### src/rtl/ps2_scancode_rx.sv
// rtl/ps2_scancode_rx.sv - PS/2 keyboard frame receiver with F0/E0 prefix stripping
module ps2_scancode_rx #(
  parameter int FILTER_LEN     = 8,
  parameter int TIMEOUT_CYCLES = 100000
) (
  input  logic       clk,
  input  logic       rst,
  input  logic       ps2_clk,
  input  logic       ps2_data,
  output logic [7:0] raw_out,
  output logic       raw_valid,
  output logic       released,
  output logic       extended,
  output logic       frame_err
);

  localparam int FCW = (FILTER_LEN > 2) ? $clog2(FILTER_LEN) : 1;
  localparam int TCW = $clog2(TIMEOUT_CYCLES + 1);

  typedef enum logic [1:0] {
    IDLE   = 2'd0,
    DATA   = 2'd1,
    PARITY = 2'd2,
    STOP   = 2'd3
  } state_t;

  // Bit 0 carries ps2_clk, bit 1 carries ps2_data through the conditioning chain.
  logic [1:0]     r_sync1;
  logic [1:0]     r_sync2;
  logic [1:0]     r_filt;
  logic [FCW-1:0] r_fcnt [2];
  logic           r_clk_q;

  state_t         r_state;
  logic [2:0]     r_bit_cnt;
  logic [7:0]     r_shift;
  logic           r_parity;
  logic           r_f0_pend;
  logic           r_e0_pend;
  logic [TCW-1:0] r_to_cnt;

  logic           w_fe;
  logic           w_bit;
  logic           w_frame_ok;

  assign w_fe       = r_clk_q & ~r_filt[0];
  assign w_bit      = r_filt[1];
  assign w_frame_ok = w_bit & (^{r_shift, r_parity});

  // The filtered value only moves after FILTER_LEN consecutive disagreeing samples.
  always_ff @(posedge clk) begin
    if (rst) begin
      r_sync1   <= 2'b11;
      r_sync2   <= 2'b11;
      r_filt    <= 2'b11;
      r_fcnt[0] <= '0;
      r_fcnt[1] <= '0;
      r_clk_q   <= 1'b1;
    end else begin
      r_sync1 <= {ps2_data, ps2_clk};
      r_sync2 <= r_sync1;
      r_clk_q <= r_filt[0];
      for (int i = 0; i < 2; i++) begin
        if (r_sync2[i] == r_filt[i]) begin
          r_fcnt[i] <= '0;
        end else if (r_fcnt[i] == FCW'(FILTER_LEN - 1)) begin
          r_filt[i] <= r_sync2[i];
          r_fcnt[i] <= '0;
        end else begin
          r_fcnt[i] <= r_fcnt[i] + 1'b1;
        end
      end
    end
  end

  always_ff @(posedge clk) begin
    raw_valid <= 1'b0;
    frame_err <= 1'b0;
    if (rst) begin
      r_state   <= IDLE;
      r_bit_cnt <= '0;
      r_shift   <= '0;
      r_parity  <= 1'b0;
      r_f0_pend <= 1'b0;
      r_e0_pend <= 1'b0;
      r_to_cnt  <= '0;
      raw_out   <= '0;
      released  <= 1'b0;
      extended  <= 1'b0;
    end else if (w_fe) begin
      r_to_cnt <= '0;
      case (r_state)
        IDLE: begin
          if (!w_bit) begin
            r_state   <= DATA;
            r_bit_cnt <= '0;
          end else begin
            frame_err <= 1'b1;
            r_f0_pend <= 1'b0;
            r_e0_pend <= 1'b0;
          end
        end
        DATA: begin
          r_shift   <= {w_bit, r_shift[7:1]};
          r_bit_cnt <= r_bit_cnt + 1'b1;
          if (r_bit_cnt == 3'd7) r_state <= PARITY;
        end
        PARITY: begin
          r_parity <= w_bit;
          r_state  <= STOP;
        end
        STOP: begin
          r_state <= IDLE;
          if (!w_frame_ok) begin
            frame_err <= 1'b1;
            r_f0_pend <= 1'b0;
            r_e0_pend <= 1'b0;
          end else if (r_shift == 8'hF0) begin
            r_f0_pend <= 1'b1;
          end else if (r_shift == 8'hE0) begin
            r_e0_pend <= 1'b1;
          end else begin
            raw_out   <= r_shift;
            released  <= r_f0_pend;
            extended  <= r_e0_pend;
            raw_valid <= 1'b1;
            r_f0_pend <= 1'b0;
            r_e0_pend <= 1'b0;
          end
        end
        default: r_state <= IDLE;
      endcase
    end else if (r_state != IDLE) begin
      // A stalled or inhibited keyboard abandons the partial frame here.
      if (r_to_cnt == TCW'(TIMEOUT_CYCLES)) begin
        r_state   <= IDLE;
        r_to_cnt  <= '0;
        frame_err <= 1'b1;
        r_f0_pend <= 1'b0;
        r_e0_pend <= 1'b0;
      end else begin
        r_to_cnt <= r_to_cnt + 1'b1;
      end
    end
  end

endmodule

### config.mk
export PLATFORM = asap7
export DESIGN_NAME = ps2_scancode_rx
export DESIGN_NICKNAME = d
export VERILOG_FILES = /design/src/rtl/ps2_scancode_rx.sv
export SDC_FILE = /design/constraint.sdc
export NUM_CORES = 1
export LEC_CHECK = 0
export BUFFER_PORTS_ARGS = -buffer_cell BUFx2_ASAP7_75t_R
export CORE_AREA = 1 1 11.6 11.8
export CORNER = TC
export CTS_CLUSTER_SIZE = 28
export DETAILED_ROUTE_END_ITERATION = 10
export DIE_AREA = 0 0 12.6 12.8
export GPL_ROUTABILITY_DRIVEN = 1
export GPL_TIMING_DRIVEN = 0
export PLACE_DENSITY_LB_ADDON = 0.05
export REMOVE_ABC_BUFFERS = 1
export SYNTH_ARGS = -nofsm -noshare
export SYNTH_HDL_FRONTEND = slang
export SYNTH_SLANG_ARGS = --single-unit
### constraint.sdc
# times in ps, capacitances in fF
create_clock -name clk -period 585 [get_ports clk]
set_input_delay 29.25 -clock clk [delete_from_list [all_inputs] [get_ports clk]]
set_output_delay 29.25 -clock clk [all_outputs]
set_load 0.5 [all_outputs]
Yosys cells after proc, flatten, opt, wreduce, memory -nomap -nowiden:

Memory sizes are Yosys's and may differ from the RTL's.
Index checks and enable logic that the tools add are counted.

* output and inout bits: 12
* register bits: 52
* bits in writable memories: 6
* memories kept: 1
* input bits: 4

* equality and inequality tests: 18
* mux-type cells: 59
* $add $sub $neg: 4
* bitwise logic cells: 16
* reductions and logical operators: 17

Memory list
* r_fcnt: depth 2, width 3, rd ports 2, clocked after memory_dff 0, wr ports 2, RTL line 31 `logic [FCW-1:0] r_fcnt [2];`

Operators by type and width (number)
* 1-bit 2-to-1 mux: 41
* 3-bit 2-to-1 mux: 7
* 17-bit by 1-bit adder with 17-bit output (second input constant): 1
* 17-bit equality test (second input constant): 1
* 17-bit 2-to-1 mux: 1
* 8-bit equality test (second input constant): 2
* 5-bit AND reduction: 3
* 2-bit 2-to-1 mux: 5
* 3-bit by 1-bit adder with 3-bit output (second input constant): 3
* 3-bit equality test (second input constant): 3
* 3-bit inequality test (second input constant): 3
* 9-bit XOR reduction: 1
* 1-bit NOT: 8
* 2-bit one-hot mux with 4 select lines: 1
* 2-bit AND reduction: 4
* 2-bit nonzero test: 4
* 1-bit OR: 6
* 1-bit one-hot mux with 2 select lines: 3
* 3-bit one-hot mux with 2 select lines: 1
* 5-bit inequality test (second input constant): 1
* 5-bit OR reduction: 1
* 2-bit equality test (second input constant): 2
* 4-bit inequality test (second input constant): 1
* 4-bit AND reduction: 1
* other kinds (8): 10

Depth between registers and ports, before layout:

Gate-level depths: netlist of run 1.

* depth after elaboration: 7
* depth in mapped cells: 8
* gate-level depth less buffers: 6

Worst setup path before layout of run 1:

Ideal clock, no wire load.

* path kind: register to register
* start point: register r_shift[3]
* end point: register extended
* required time: 564.9 ps
* data arrival time: 301.4 ps
* path slack: 263.5 ps
* cell stages (with the launch flop): 9
* clock period less this slack: 321.5 ps
* buffers on the path: 2
* cell sequence: DFFHQNx1 XNOR2x2 XNOR2x2 XNOR2x2 OR4x1 BUFx3 NAND2x1 BUFx3 OA211x2

* cells in the longest elaborated chain, start to end: 3

Ends and longest elaborated chain
* start: declaration: RTL line 36 `logic [7:0] r_shift;`
* start signal: assignment: RTL line 104 `r_shift <= {w_bit, r_shift[7:1]};`
* 9-bit XOR reduction, or another cell as far along: RTL line 48 `assign w_frame_ok = w_bit & (^{r_shift, r_parity});`
* 1-bit AND or 1-bit NOT (tied branches)
* 5-bit AND reduction (no source line) *
* end signal: assignment: RTL line 125 `extended <= r_e0_pend;`
* end: declaration: RTL line 13 `output logic extended,`

Mark *: on every way between the ends. The rest lies on a longest branch, timed or not.
A chain may end at the register's enable or synchronous reset.

Worst setup path after layout of run 1:

Ends and elaborated chain as after synthesis.

==> impl_summary.txt, run 1 <==
----------------------------------------------------
[Outcome]
  Outcome ... finished, final reports clean

[STA]
  Final setup violation count ... 0
  Number of max-slew violations in the final report ... 0
  Slew @ Worst Pin ... 216 ps
  Worst hold margin ... just under 10 ps
  Slew Limit Headroom ... approximately a third
  Worst clock skew ... ~5.4 ps
  Crit share post-route ... 62.3%
  Worst setup slack after layout ... 221 ps
  Maximum clock frequency ... 2750 MHz
  Count of final hold-check violations ... 0
  Setup TNS ... 0 ps
  Setup repair after global routing missed its margin ... no
  Tmin final ... ~360 ps

[Clock tree]
  Num CTS Buffers ... 9
  Num Clock Sinks ... 58
  CTS tree ... built
  Root buffer cell ... BUFx2_ASAP7_75t_R
  Skew-Pair Late Insertion Delay ... ~62 ps
  CTS clk-pin slew, worst paths ... 32 ps
  CTS H-tree depth ... 3
  Maximum root-to-sink buffer count ... 2

[Yosys]
  Netlist Area Pre-Place ... 38.4 um^2
  Predominant post-synthesis flop cell ... DFFHQNx1_ASAP7_75t_R
  Proportion of netlist area held by the largest area contributor ... between 40 and 50%
  Synth cell types ... 30
  Yosys reg bits ... 58
  Synth top area cells ... DFFHQNx1_ASAP7_75t_R, NAND2x1_ASAP7_75t_R, OA211x2_ASAP7_75t_R
  Cell types with the highest counts after synthesis ... DFFHQNx1_ASAP7_75t_R, INVx1_ASAP7_75t_R, NAND2x1_ASAP7_75t_R
  Post-synthesis instance total ... 289
  Yosys Warn Count ... 1
  Post-synth top area cell ... DFFHQNx1_ASAP7_75t_R
  Top-count cell post-synth ... DFFHQNx1_ASAP7_75t_R
  Share of synthesized flip-flops with an asynchronous set or reset ... 0%
  Share of synthesized area occupied by flip-flops and latches ... around 44%
  Synth Area per Inst ... approximately 0.13 um^2

[Place]
  Worst setup timing slack at the placement stage ... 222 ps
  Number of input and output port buffers inserted ... 15
  Global placer's final weighted congestion ... 0.501
  Detail Placement HPWL ... 429 um

[Die]
  # IOs ... 16
  DIE AREA ... roughly 160 um^2
  Number of rows created at floorplan ... 39
  Core footprint ... 111 um^2
  Initial core utilization ... 34.6%
  Horizontal die dimension ... 12.6 um
  Chip height ... 12.8 um

[Routing]
  Post-detailed-route DRC marker count ... 0
  Antenna violation net count after detailed routing ... 0
  Total vias in the final route ... 2377
  Iteration-0 DRC count of the detailed router ... 41
  Total Wirelength ... 623 um
  Vias per cell ... 6.09
  Drt first pass iters ... 2
  DR WL/cell ... 1.60 um

[Layout]
  Share of final-layout standard cells stronger than drive strength 1 ... 31.1%
  Filler Cell Count ... 564
  NumNets Final ... 311
  Final design utilization ... 38.1%
  FF+latch area ... 16.9 um^2
  Combined area of the multi-input logic cells ... 18.7 um^2
  Layout Area Growth over Synthesis ... 10.3%
  ANT cells ... 0

[Hold path]
  Type of the most critical hold path ... primary input to flop
  Hold Path Cell Cnt ... 3
  Startpoint of the worst hold path ... rst
  Endpoint with the worst hold slack ... r_bit_cnt[2]

[Power and ir drop]
  Power Total ... about 190 uW
  Internal power summed over all cells ... 146 uW
  Worst IR drop on VDD ... 0.00163 V
  Leakage ... approximately 40 nW
  Portion of total power attributed to sequential cells ... 60.5%
  Clock group share of total power ... 37.3%
  Proportion of power drawn by combinational gates ... roughly 2.2%
  Power density normalized to cell area ... between 4000 and 5000 nW/um^2
  Switching share of power ... roughly 25%
  P_sw ... 47.8 uW

[GRT]
  First-pass GRT wire length ... 1030 um
  Global router's overall resource usage ... 5.00%
  Maximum number of pins on one net before global-route repair ... 36
  Number of global-route vias before repair ... ~2300
  Overflow left after global routing ... 0

[Worst setup path]
  Largest driver fanout on the critical path ... 11
  Signal arrival time at the worst endpoint ... 413 ps
  Worst setup SP type ... flop
  CP endpoint kind ... flop
  Start of the worst register-to-register path ... r_shift[3]
  Worst Reg-to-Reg Cells ... 6
  Register-to-Register Setup Slack ... 221 ps
  Classification of the worst setup path ... flop to flop
  Required @ worst endpoint ... between 600 and 700 ps
  Reg-to-reg critical path endpoint ... extended

[Flow run]
  Count of maximum capacitance violations ... 0

----------------------------------------------------
cell usage in the layout (no fill, tap or decap), drive strengths merged:
| cell | synthesis | routed |
|---|---|---|
| AND2 | 9 | 9 |
| AND3 | 26 | 26 |
| AND4 | 4 | 4 |
| AND5 | 2 | 2 |
| AO21 | 16 | 16 |
| AO32 | 3 | 3 |
| AOI21 | 2 | 2 |
| BUF | 13 | 32 |
| DFFHQN | 58 | 58 |
| INV | 37 | 41 |
| NAND2 | 32 | 32 |
| NAND3 | 2 | 2 |
| NOR2 | 6 | 6 |
| NOR3 | 1 | 1 |
| OA21 | 1 | 1 |
| OA211 | 22 | 22 |
| OA31 | 1 | 1 |
| OAI21 | 5 | 5 |
| OR2 | 11 | 11 |
| OR3 | 12 | 12 |
| OR4 | 7 | 7 |
| OR5 | 2 | 2 |
| XNOR2 | 8 | 8 |
| XOR2 | 9 | 9 |
power by group through the flow:
stage | clock [mW] | combinational (mW) | sequential [mW]
finish | 0.0722 | 0.00427 | 0.117
global route | 0.0778 | 0.00466 | 0.117
global placement | 0 | 0.00386 | 0.122
detailed placement | 0 | 0.00385 | 0.122
CTS | 0.0747 | 0.00441 | 0.117
floorplan | 0 | 0.00248 | 0.122
routing by layer:
| metal | routed length (um) | GRT usage, % | vias to the layer above |
|---|---|---|---|
| M1 | - | - | 1008 |
| M2 | 283 | 11.0 | 1271 |
| M3 | 287 | 9.53 | 81 |
| M4 | 34 | 1.65 | 17 |
| M5 | 17 | 2.34 | 0 |
| M6 | 0 | 0 | 0 |
| M7 | 0 | 0 | - |
flip-flops by register name (all words and copies together) (netlist names), 2 cells and up:
signal,count
r_shift,8
r_fcnt,6
r_bit_cnt,3
r_state,2
r_sync2,2
r_sync1,2
raw_out,8
r_filt,2
r_to_cnt,17
stage by stage:
step	std cells	area [um^2]
floorplan	276	37.3
global placement	369	40.6
detailed placement	369	40.6
CTS	390	42.3
global route	390	42.3
finish	390	42.3
how the worst max path moves through the flow:
stage	startpoint	to	slack, ps	cells past startpoint
global placement	r_shift[3]	raw_out[7]	222	6
CTS	r_shift[3]	raw_out[0]	216	6
detailed placement	r_shift[3]	extended	222	6
global route	r_shift[3]	raw_out[0]	205	6
floorplan	r_shift[3]	extended	253	6
finish	r_shift[3]	extended	221	6
cell type report:
class                   count  share of cell area [%]
multi-input cells         181                    44.3
flip-flops and latches     58                    40.0
well taps                  78                    5.38
inverters                  37                    3.83
repair buffers             20                    3.45
clock buffers              12                    2.38
clock inverters             4                   0.689
cell families after synthesis:
logic type,Yosys count,share of synthesized area [%]
compound gates,50,14.3
buf+inv,50,7.07
simple gates,114,27.4
xor+xnor,17,7.15
flops,58,44.1
worst max-delay path, stage by stage, from the launching register on:
cell and delay [ps]:
DFFHQNx1_ASAP7_75t_R 72, XNOR2x2_ASAP7_75t_R 43, XNOR2x2_ASAP7_75t_R 29, XNOR2x2_ASAP7_75t_R 41
OR4x1_ASAP7_75t_R 65, NAND2x1_ASAP7_75t_R 56, OA211x2_ASAP7_75t_R 41
timing repair:
item,in CTS,in global routing
gates resized for setup,0,0
hold buffers,5,0
endpoints found under the hold margin,4,0
setup buffers,0,0
setup endpoints to repair,0,0
Note: power is estimated with default switching activity, not from simulation.
==> run 2, diff against run 1 <==
--- a/config.mk
+++ b/config.mk
@@ -5,12 +5,13 @@
 export SDC_FILE = /design/constraint.sdc
 export NUM_CORES = 1
 export LEC_CHECK = 0
+export ABC_AREA = 1
 export BUFFER_PORTS_ARGS = -buffer_cell BUFx2_ASAP7_75t_R
-export CORE_AREA = 1 1 11.6 11.8
+export CORE_AREA = 1 1 12.5 12.7
 export CORNER = TC
 export CTS_CLUSTER_SIZE = 28
 export DETAILED_ROUTE_END_ITERATION = 10
-export DIE_AREA = 0 0 12.6 12.8
+export DIE_AREA = 0 0 13.5 13.7
 export GPL_ROUTABILITY_DRIVEN = 1
 export GPL_TIMING_DRIVEN = 0
 export PLACE_DENSITY_LB_ADDON = 0.05
==> constraint.sdc (replaced) <==
# times in ps, capacitances in fF
create_clock -name clk -period 310 [get_ports clk]
set_input_delay 15.5 -clock clk [delete_from_list [all_inputs] [get_ports clk]]
set_output_delay 15.5 -clock clk [all_outputs]
set_load 0.5 [all_outputs]
==> run 2 against run 1 <==
Net effect: the flow now finishes with violations (setup timing); die area rose by 15%; combinational power rose to 2.9 times the previous value; clock-buffer cell count rose by 3; clock power rose to 3.2 times the previous value; first-iteration DRC count rose by 9.8%; clock skew fell by 1.7 ps; maximum frequency rose by 17%; critical endpoint is now released.
==> impl_summary.txt, run 2 <==
----------------------------------------------------
[Routing]
  Vias per cell ... 5.91
  DR WL/cell ... 1.61 um
  Antenna violation net count after detailed routing ... 0
  Total vias in the final route ... 2927
  Drt first pass iters ... 2
  Iteration-0 DRC count of the detailed router ... 45
  Post-detailed-route DRC marker count ... 0
  Total Wirelength ... 798 um

[Yosys]
  Combinational family with the most area after synthesis ... simple AND/OR/NAND/NOR gates
  Synth cell types ... 29
  Proportion of netlist area held by the largest area contributor ... between 30% and 40%
  Synth Area per Inst ... 0.124 um^2
  Simple logic cell fraction of the synthesized area ... 30.0%
  Top-count cell post-synth ... INVx1_ASAP7_75t_R
  Post-synth top area cell ... DFFHQNx1_ASAP7_75t_R
  Cell types with the highest counts after synthesis ... INVx1_ASAP7_75t_R, DFFHQNx1_ASAP7_75t_R, NOR2x1_ASAP7_75t_R
  Netlist Area Pre-Place ... 45.3 um^2
  Share of synthesized area occupied by flip-flops and latches ... 37.3%
  Yosys reg bits ... 58
  Parity-gate share of the synthesized area counting xor and xnor cells ... 4.70%
  Post-synthesis instance total ... 367
  Synth top area cells ... DFFHQNx1_ASAP7_75t_R, NOR2x1_ASAP7_75t_R, NAND2x1_ASAP7_75t_R
  Share of synthesized flip-flops with an asynchronous set or reset ... 0%
  Yosys Warn Count ... 1
  Predominant post-synthesis flop cell ... DFFHQNx1_ASAP7_75t_R
  Post-synthesis share of cell area spent on full adders, half adders and majority gates ... 0%
  Compound-cell area share of the yosys netlist ... 19.9%

[Worst setup path]
  Register-to-Register Setup Slack ... -0.09 ps
  Cell breakdown of the critical path ... XOR2x1, XOR2x1, XOR2x1, NAND2x2, NAND2x2, NOR2x2, NAND2x2, BUFx4f, AND2x2, NOR2x2
  Required @ worst endpoint ... 359 ps
  CP endpoint kind ... flop
  Worst Reg-to-Reg Cells ... 10
  Largest driver fanout on the critical path ... 5
  Library cell contributing the largest single delay on the critical path ... DFFHQNx2_ASAP7_75t_R
  Reg-to-reg critical path endpoint ... released
  Worst setup SP type ... flop
  Start of the worst register-to-register path ... r_shift[3]
  Signal arrival time at the worst endpoint ... 359 ps
  Maximum cell stage delay along the critical path ... 72 ps
  Classification of the worst setup path ... flop to flop

[STA]
  Slew @ Worst Pin ... 266 ps
  Number of max-slew violations in the final report ... 0
  Final setup violation count ... 1
  Maximum clock frequency ... 3220 MHz
  Slew Limit Headroom ... 17.0%
  Worst clock skew ... approximately 3.7 ps
  Count of final hold-check violations ... 0
  Tmin final ... ~310 ps
  Crit share post-route ... 100%
  Setup repair after global routing missed its margin ... yes
  Worst hold margin ... 6.97 ps
  Worst setup slack after layout ... -0.0852 ps

[Layout]
  NumNets Final ... 408
  Flip-flop count of the largest register after layout ... 17
  Layout Area Growth over Synthesis ... 16.2%
  Number of cells in the finished layout apart from fillers ... between 400 and 500
  Final design utilization ... between 30 and 40%
  Most common cell after layout, fill and taps aside ... INVx1_ASAP7_75t_R
  ANT cells ... 0
  Share of final-layout standard cells stronger than drive strength 1 ... 32.5%
  Register with the most flip-flops ... r_to_cnt
  Non-Filler Cell Area, Final ... 52.7 um^2
  Most used cells in the layout excluding fill and tap cells ... INVx1_ASAP7_75t_R, DFFHQNx1_ASAP7_75t_R, NOR2x1_ASAP7_75t_R
  Top Registers ... r_to_cnt: 17 flops, r_shift: 8 flops, raw_out: 8 flops

[Hold path]
  Type of the most critical hold path ... primary input to flop
  Startpoint of the worst hold path ... rst
  Hold Path Cell Cnt ... 3
  Endpoint with the worst hold slack ... raw_out[3]

[Outcome]
  Failing checks ... setup timing
  Outcome ... complete, but fails checks

[Place]
  Global placer's final weighted congestion ... about 0.53
  Detail Placement HPWL ... approximately 550 um
  Placed cell count ... about 460
  Placed standard-cell area ... 47.9 um^2
  Number of input and output port buffers inserted ... 15
  Worst setup timing slack at the placement stage ... -74.6 ps

[GRT]
  Maximum number of pins on one net before global-route repair ... 27
  First-pass GRT wire length ... 1330 um
  Overflow left after global routing ... 0
  Global-route track usage on M4 ... 1.92%
  M2 Use GR ... 12.5%
  M3 track utilization from global routing ... 11.3%
  Most Crowded Layer GR ... M2
  Global router's overall resource usage ... 5.73%
  Number of global-route vias before repair ... ~2900

[Clock tree]
  CTS H-tree depth ... 3
  CTS tree ... built
  Num CTS Buffers ... 9
  Skew-Pair Late Insertion Delay ... 62 ps
  CTS clk-pin slew, worst paths ... 20 ps
  Maximum root-to-sink buffer count ... 2
  Root buffer cell ... BUFx4_ASAP7_75t_R
  Num Clock Sinks ... 58

[Power and ir drop]
  Worst IR drop on VDD ... 0.00253 V
  Power density normalized to cell area ... ~8800 nW/um^2
  Leakage ... 52.4 nW

[Die]
  # IOs ... 16
  Core footprint ... 133 um^2
  Chip height ... 13.7 um
  DIE AREA ... ~180 um^2
  Number of rows created at floorplan ... 43
  Initial core utilization ... 34.1%
  Horizontal die dimension ... 13.5 um

[Flow run]
  Count of maximum capacitance violations ... 0

----------------------------------------------------
-- run 2: cell types whose count changed in the layout (fill, tap and decap cells not counted), sizes merged, moves of 4 or more --
cell   before  now
OR3        12    8
OAI21       5   15
INV        41   61
AND2        9   16
OA211      22    5
NOR2        6   46
BUF        32   51
OR2        11    4
NAND2      32   37
OA21        1   26
AND3       26   13
XNOR2       8    2
AOI21       2   18
-- run 2: area by class of cell --
type / instances / area (um^2)
clock buffer: 15 / 2.25
clock inverter: 1 / 0.0729
fill: 669 / 80.2
inverter: 60 / 2.65
multi-input combinational: 239 / 25.3
sequential: 58 / 16.9
tap: 86 / 2.51
timing repair buffer: 36 / 3.00
-- run 2: timing repair --
| item | in CTS | in global routing |
|---|---|---|
| endpoints found under the setup margin | 22 | 14 |
| setup buffers | 10 | 5 |
| pin swaps | 8 | 14 |
| cloned | 1 | 0 |
| endpoints found under the hold margin | 7 | 0 |
| resized for setup | 9 | 9 |
| hold buffers | 5 | 0 |
-- run 2: power breakdown --
group	internal (mW)	switching [mW]
clock	0.142	0.0858
sequential	0.221	0.000567
combinational	0.00483	0.00763
-- run 2: how the worst max path moves through the flow --
| stage | start | end | slack [ps] | depth (start not counted) |
|---|---|---|---|---|
| after floorplan | r_state[0] | r_to_cnt[9] | -37 | 9 |
| after global placement | r_state[0] | r_to_cnt[9] | -73 | 9 |
| after detailed placement | r_state[0] | r_to_cnt[9] | -75 | 9 |
| after CTS | r_shift[4] | released | -2 | 10 |
| after global routing | r_shift[3] | released | -12 | 10 |
| final | r_shift[3] | released | -0.09 | 10 |
-- run 2: cell families after synthesis --
kind of cell / after synthesis
simple gates: 142
compound gates: 84
buf+inv: 70
flops: 58
xor+xnor: 13
-- run 2: stage by stage --
| step | power (mW) | TNS [ps] |
|---|---|---|
| 2_1_floorplan | 0.239 | -215 |
| 3_3_place_gp | 0.242 | -789 |
| 3_5_place_dp | 0.242 | -775 |
| 4_1_cts | 0.466 | -8.14 |
| 5_1_grt | 0.476 | -81.8 |
| 6_report | 0.462 | -0.0852 |
-- run 2: per-layer routing --
metal,up-vias,routed length [um]
M7,-,0
M6,0,0
M5,0,22
M4,24,27
M3,50,399
M2,1597,348
M1,1256,-
-- run 2: critical path, delay by kind of cell (launching register included) --
kind / cells / cell delay, ps
buffers and inverters: 1 / 24
xor gates and xnor gates: 3 / 102
DFF: 1 / 72
and+or+nand+nor: 6 / 97
==> run 3, diff against run 2 <==
==> constraint.sdc (replaced) <==
# times in ps, capacitances in fF
create_clock -name clk -period 343 [get_ports clk]
set_input_delay 17.15 -clock clk [delete_from_list [all_inputs] [get_ports clk]]
set_output_delay 17.15 -clock clk [all_outputs]
set_load 0.5 [all_outputs]
==> run 3 against run 2 <==
Net effect: the run now ends clean; total power shrank 9.7%; die area is the same; via count shrank 3.7%.
==> impl_summary.txt, run 3 (synthesized netlist as in run 2, its figures left out) <==
----------------------------------------------------
[Outcome]
  Outcome ... finished, final reports clean

[Routing]
  Total vias in the final route ... 2819
  M4 routed WL ... 30 um
  Antenna violation net count after detailed routing ... 0
  Iteration-0 DRC count of the detailed router ... 50
  Total length of routed M3 wires ... 382 um
  Wire length the detailed router placed on M2 ... 341 um
  DR WL/cell ... roughly 1.6 um
  Vias per cell ... 5.82
  Post-detailed-route DRC marker count ... 0
  Total Wirelength ... between 700 and 800 um
  Drt first pass iters ... 3

[Layout]
  Flip-flop count of the largest register after layout ... 17
  Share of final-layout standard cells stronger than drive strength 1 ... 29.4%
  Layout Area Growth over Synthesis ... 12.8%
  Top Registers ... r_to_cnt: 17 flops, r_shift: 8 flops, raw_out: 8 flops
  Most common cell after layout, fill and taps aside ... INVx1_ASAP7_75t_R
  NumNets Final ... ~400
  Filler Cell Count ... around 670
  Register with the most flip-flops ... r_to_cnt
  Final design utilization ... about two fifths
  Most used cells in the layout excluding fill and tap cells ... INVx1_ASAP7_75t_R, DFFHQNx1_ASAP7_75t_R, NOR2x1_ASAP7_75t_R
  ANT cells ... 0

[GRT]
  First-pass GRT wire length ... 1320 um
  Maximum number of pins on one net before global-route repair ... 27
  Global router's overall resource usage ... 5.64%
  Overflow left after global routing ... 0
  Number of global-route vias before repair ... 2823

[Worst setup path]
  Maximum cell stage delay along the critical path ... 79 ps
  CP endpoint kind ... flop
  Library cell contributing the largest single delay on the critical path ... DFFHQNx2_ASAP7_75t_R
  Worst setup SP type ... flop
  Number of buffers and inverters on the critical path ... 1
  Signal arrival time at the worst endpoint ... 372 ps
  Start point of the critical path ... r_shift[3]
  Largest driver fanout on the critical path ... 12
  Register-to-Register Setup Slack ... 20 ps
  Classification of the worst setup path ... flop to flop
  Kind of cell adding the most delay to the critical path ... simple AND/OR/NAND/NOR gates
  Cell breakdown of the critical path ... XOR2x1, NAND2x1, AOI21x1, NOR2x1, AOI21x1, NAND2x2, NOR2x2, NAND2x2, BUFx6f, OAI21x1, NOR2x2
  Required @ worst endpoint ... 391 ps
  Start of the worst register-to-register path ... r_shift[3]

[Die]
  Core footprint ... 133 um^2
  Number of rows created at floorplan ... 43
  DIE AREA ... 185 um^2
  Chip height ... 13.7 um
  # IOs ... 16
  Horizontal die dimension ... roughly 14 um
  Initial core utilization ... ~34%

[Power and ir drop]
  Leakage ... 48.5 nW
  Power density normalized to cell area ... 8160 nW/um^2
  Power Total ... 417 uW
  Worst IR drop on VDD ... ~0.0023 V

[Hold path]
  Type of the most critical hold path ... primary input to flop
  Startpoint of the worst hold path ... rst

[STA]
  Slew Limit Headroom ... 17.1%
  Setup repair after global routing missed its margin ... no
  Slew @ Worst Pin ... 265 ps
  Tmin final ... between 300 and 400 ps
  Crit share post-route ... 94.3%
  Worst setup slack after layout ... 19.5 ps
  Final setup violation count ... 0
  Maximum clock frequency ... 3090 MHz
  Count of final hold-check violations ... 0
  Number of max-slew violations in the final report ... 0
  Worst clock skew ... ~3.7 ps

[Flow run]
  Count of maximum capacitance violations ... 0

[Place]
  Global placer's final weighted congestion ... 0.526
  Number of input and output port buffers inserted ... 15
  Worst setup timing slack at the placement stage ... -41.6 ps
  Detail Placement HPWL ... 551 um

[Clock tree]
  CTS H-tree depth ... 3
  Maximum root-to-sink buffer count ... 2
  Root buffer cell ... BUFx4_ASAP7_75t_R
  Num Clock Sinks ... 58
  Skew-Pair Late Insertion Delay ... 62 ps
  CTS tree ... built
  Num CTS Buffers ... 9
  CTS clk-pin slew, worst paths ... about 20 ps

----------------------------------------------------
==> run 3: final timing paths <==
kind | depth (start not counted) | endpoint
max | 11 | raw_out[6]
min | 3 | raw_out[3]
max reg2reg | 11 | raw_out[6]
min reg2reg | 1 | r_sync2[0]
==> run 3: per-layer routing <==
metal	track usage, %	vias to the layer above	share of wire, %
M7	0	-	0
M6	0	0	0
M5	2.27	0	2.8
M4	1.92	24	3.9
M3	11.0	54	49
M2	12.4	1508	44
M1	-	1233	-
==> run 3: timing repair <==
item,in CTS,in global routing
hold endpoints to repair,7,0
setup buffers,5,0
hold buffers,5,0
endpoints found under the setup margin,15,7
resized for setup,1,2
pin swaps,2,0
==> run 3: report_power, final <==
group          switching [mW]  leakage, nW  internal, mW
Clock                  0.0773         3.16         0.128
Combinational         0.00690         32.6       0.00436
Sequential           0.000512         12.7         0.200
Total                  0.0847         48.5         0.333
==> run 3: cell type report <==
cell class | instances | area, um^2 | area share [%]
clock buffers | 15 | 2.25 | 4.39
repair buffers | 25 | 1.95 | 3.82
multi-input cells | 239 | 24.8 | 48.5
inverters | 60 | 2.64 | 5.16
well taps | 86 | 2.51 | 4.90
flip-flops and latches | 58 | 16.9 | 33.1
clock inverters | 1 | 0.0729 | 0.143
==> run 3: through the flow <==
stage	hold slack, ps	instances	instance area (um^2)	setup TNS (ps)
6_report	7.99	484	51.1	0
4_1_cts	6.66	484	51.1	0
3_5_place_dp	43.8	458	47.9	-187
2_1_floorplan	11.9	357	44.3	-3.96
3_3_place_gp	43.7	458	47.9	-193
5_1_grt	5.27	484	51.1	0
==> run 3: tightest hold or removal path, stage by stage <==
cell                 delay [ps]
BUFx2_ASAP7_75t_R            13
BUFx2_ASAP7_75t_R            36
AOI21x1_ASAP7_75t_R          15
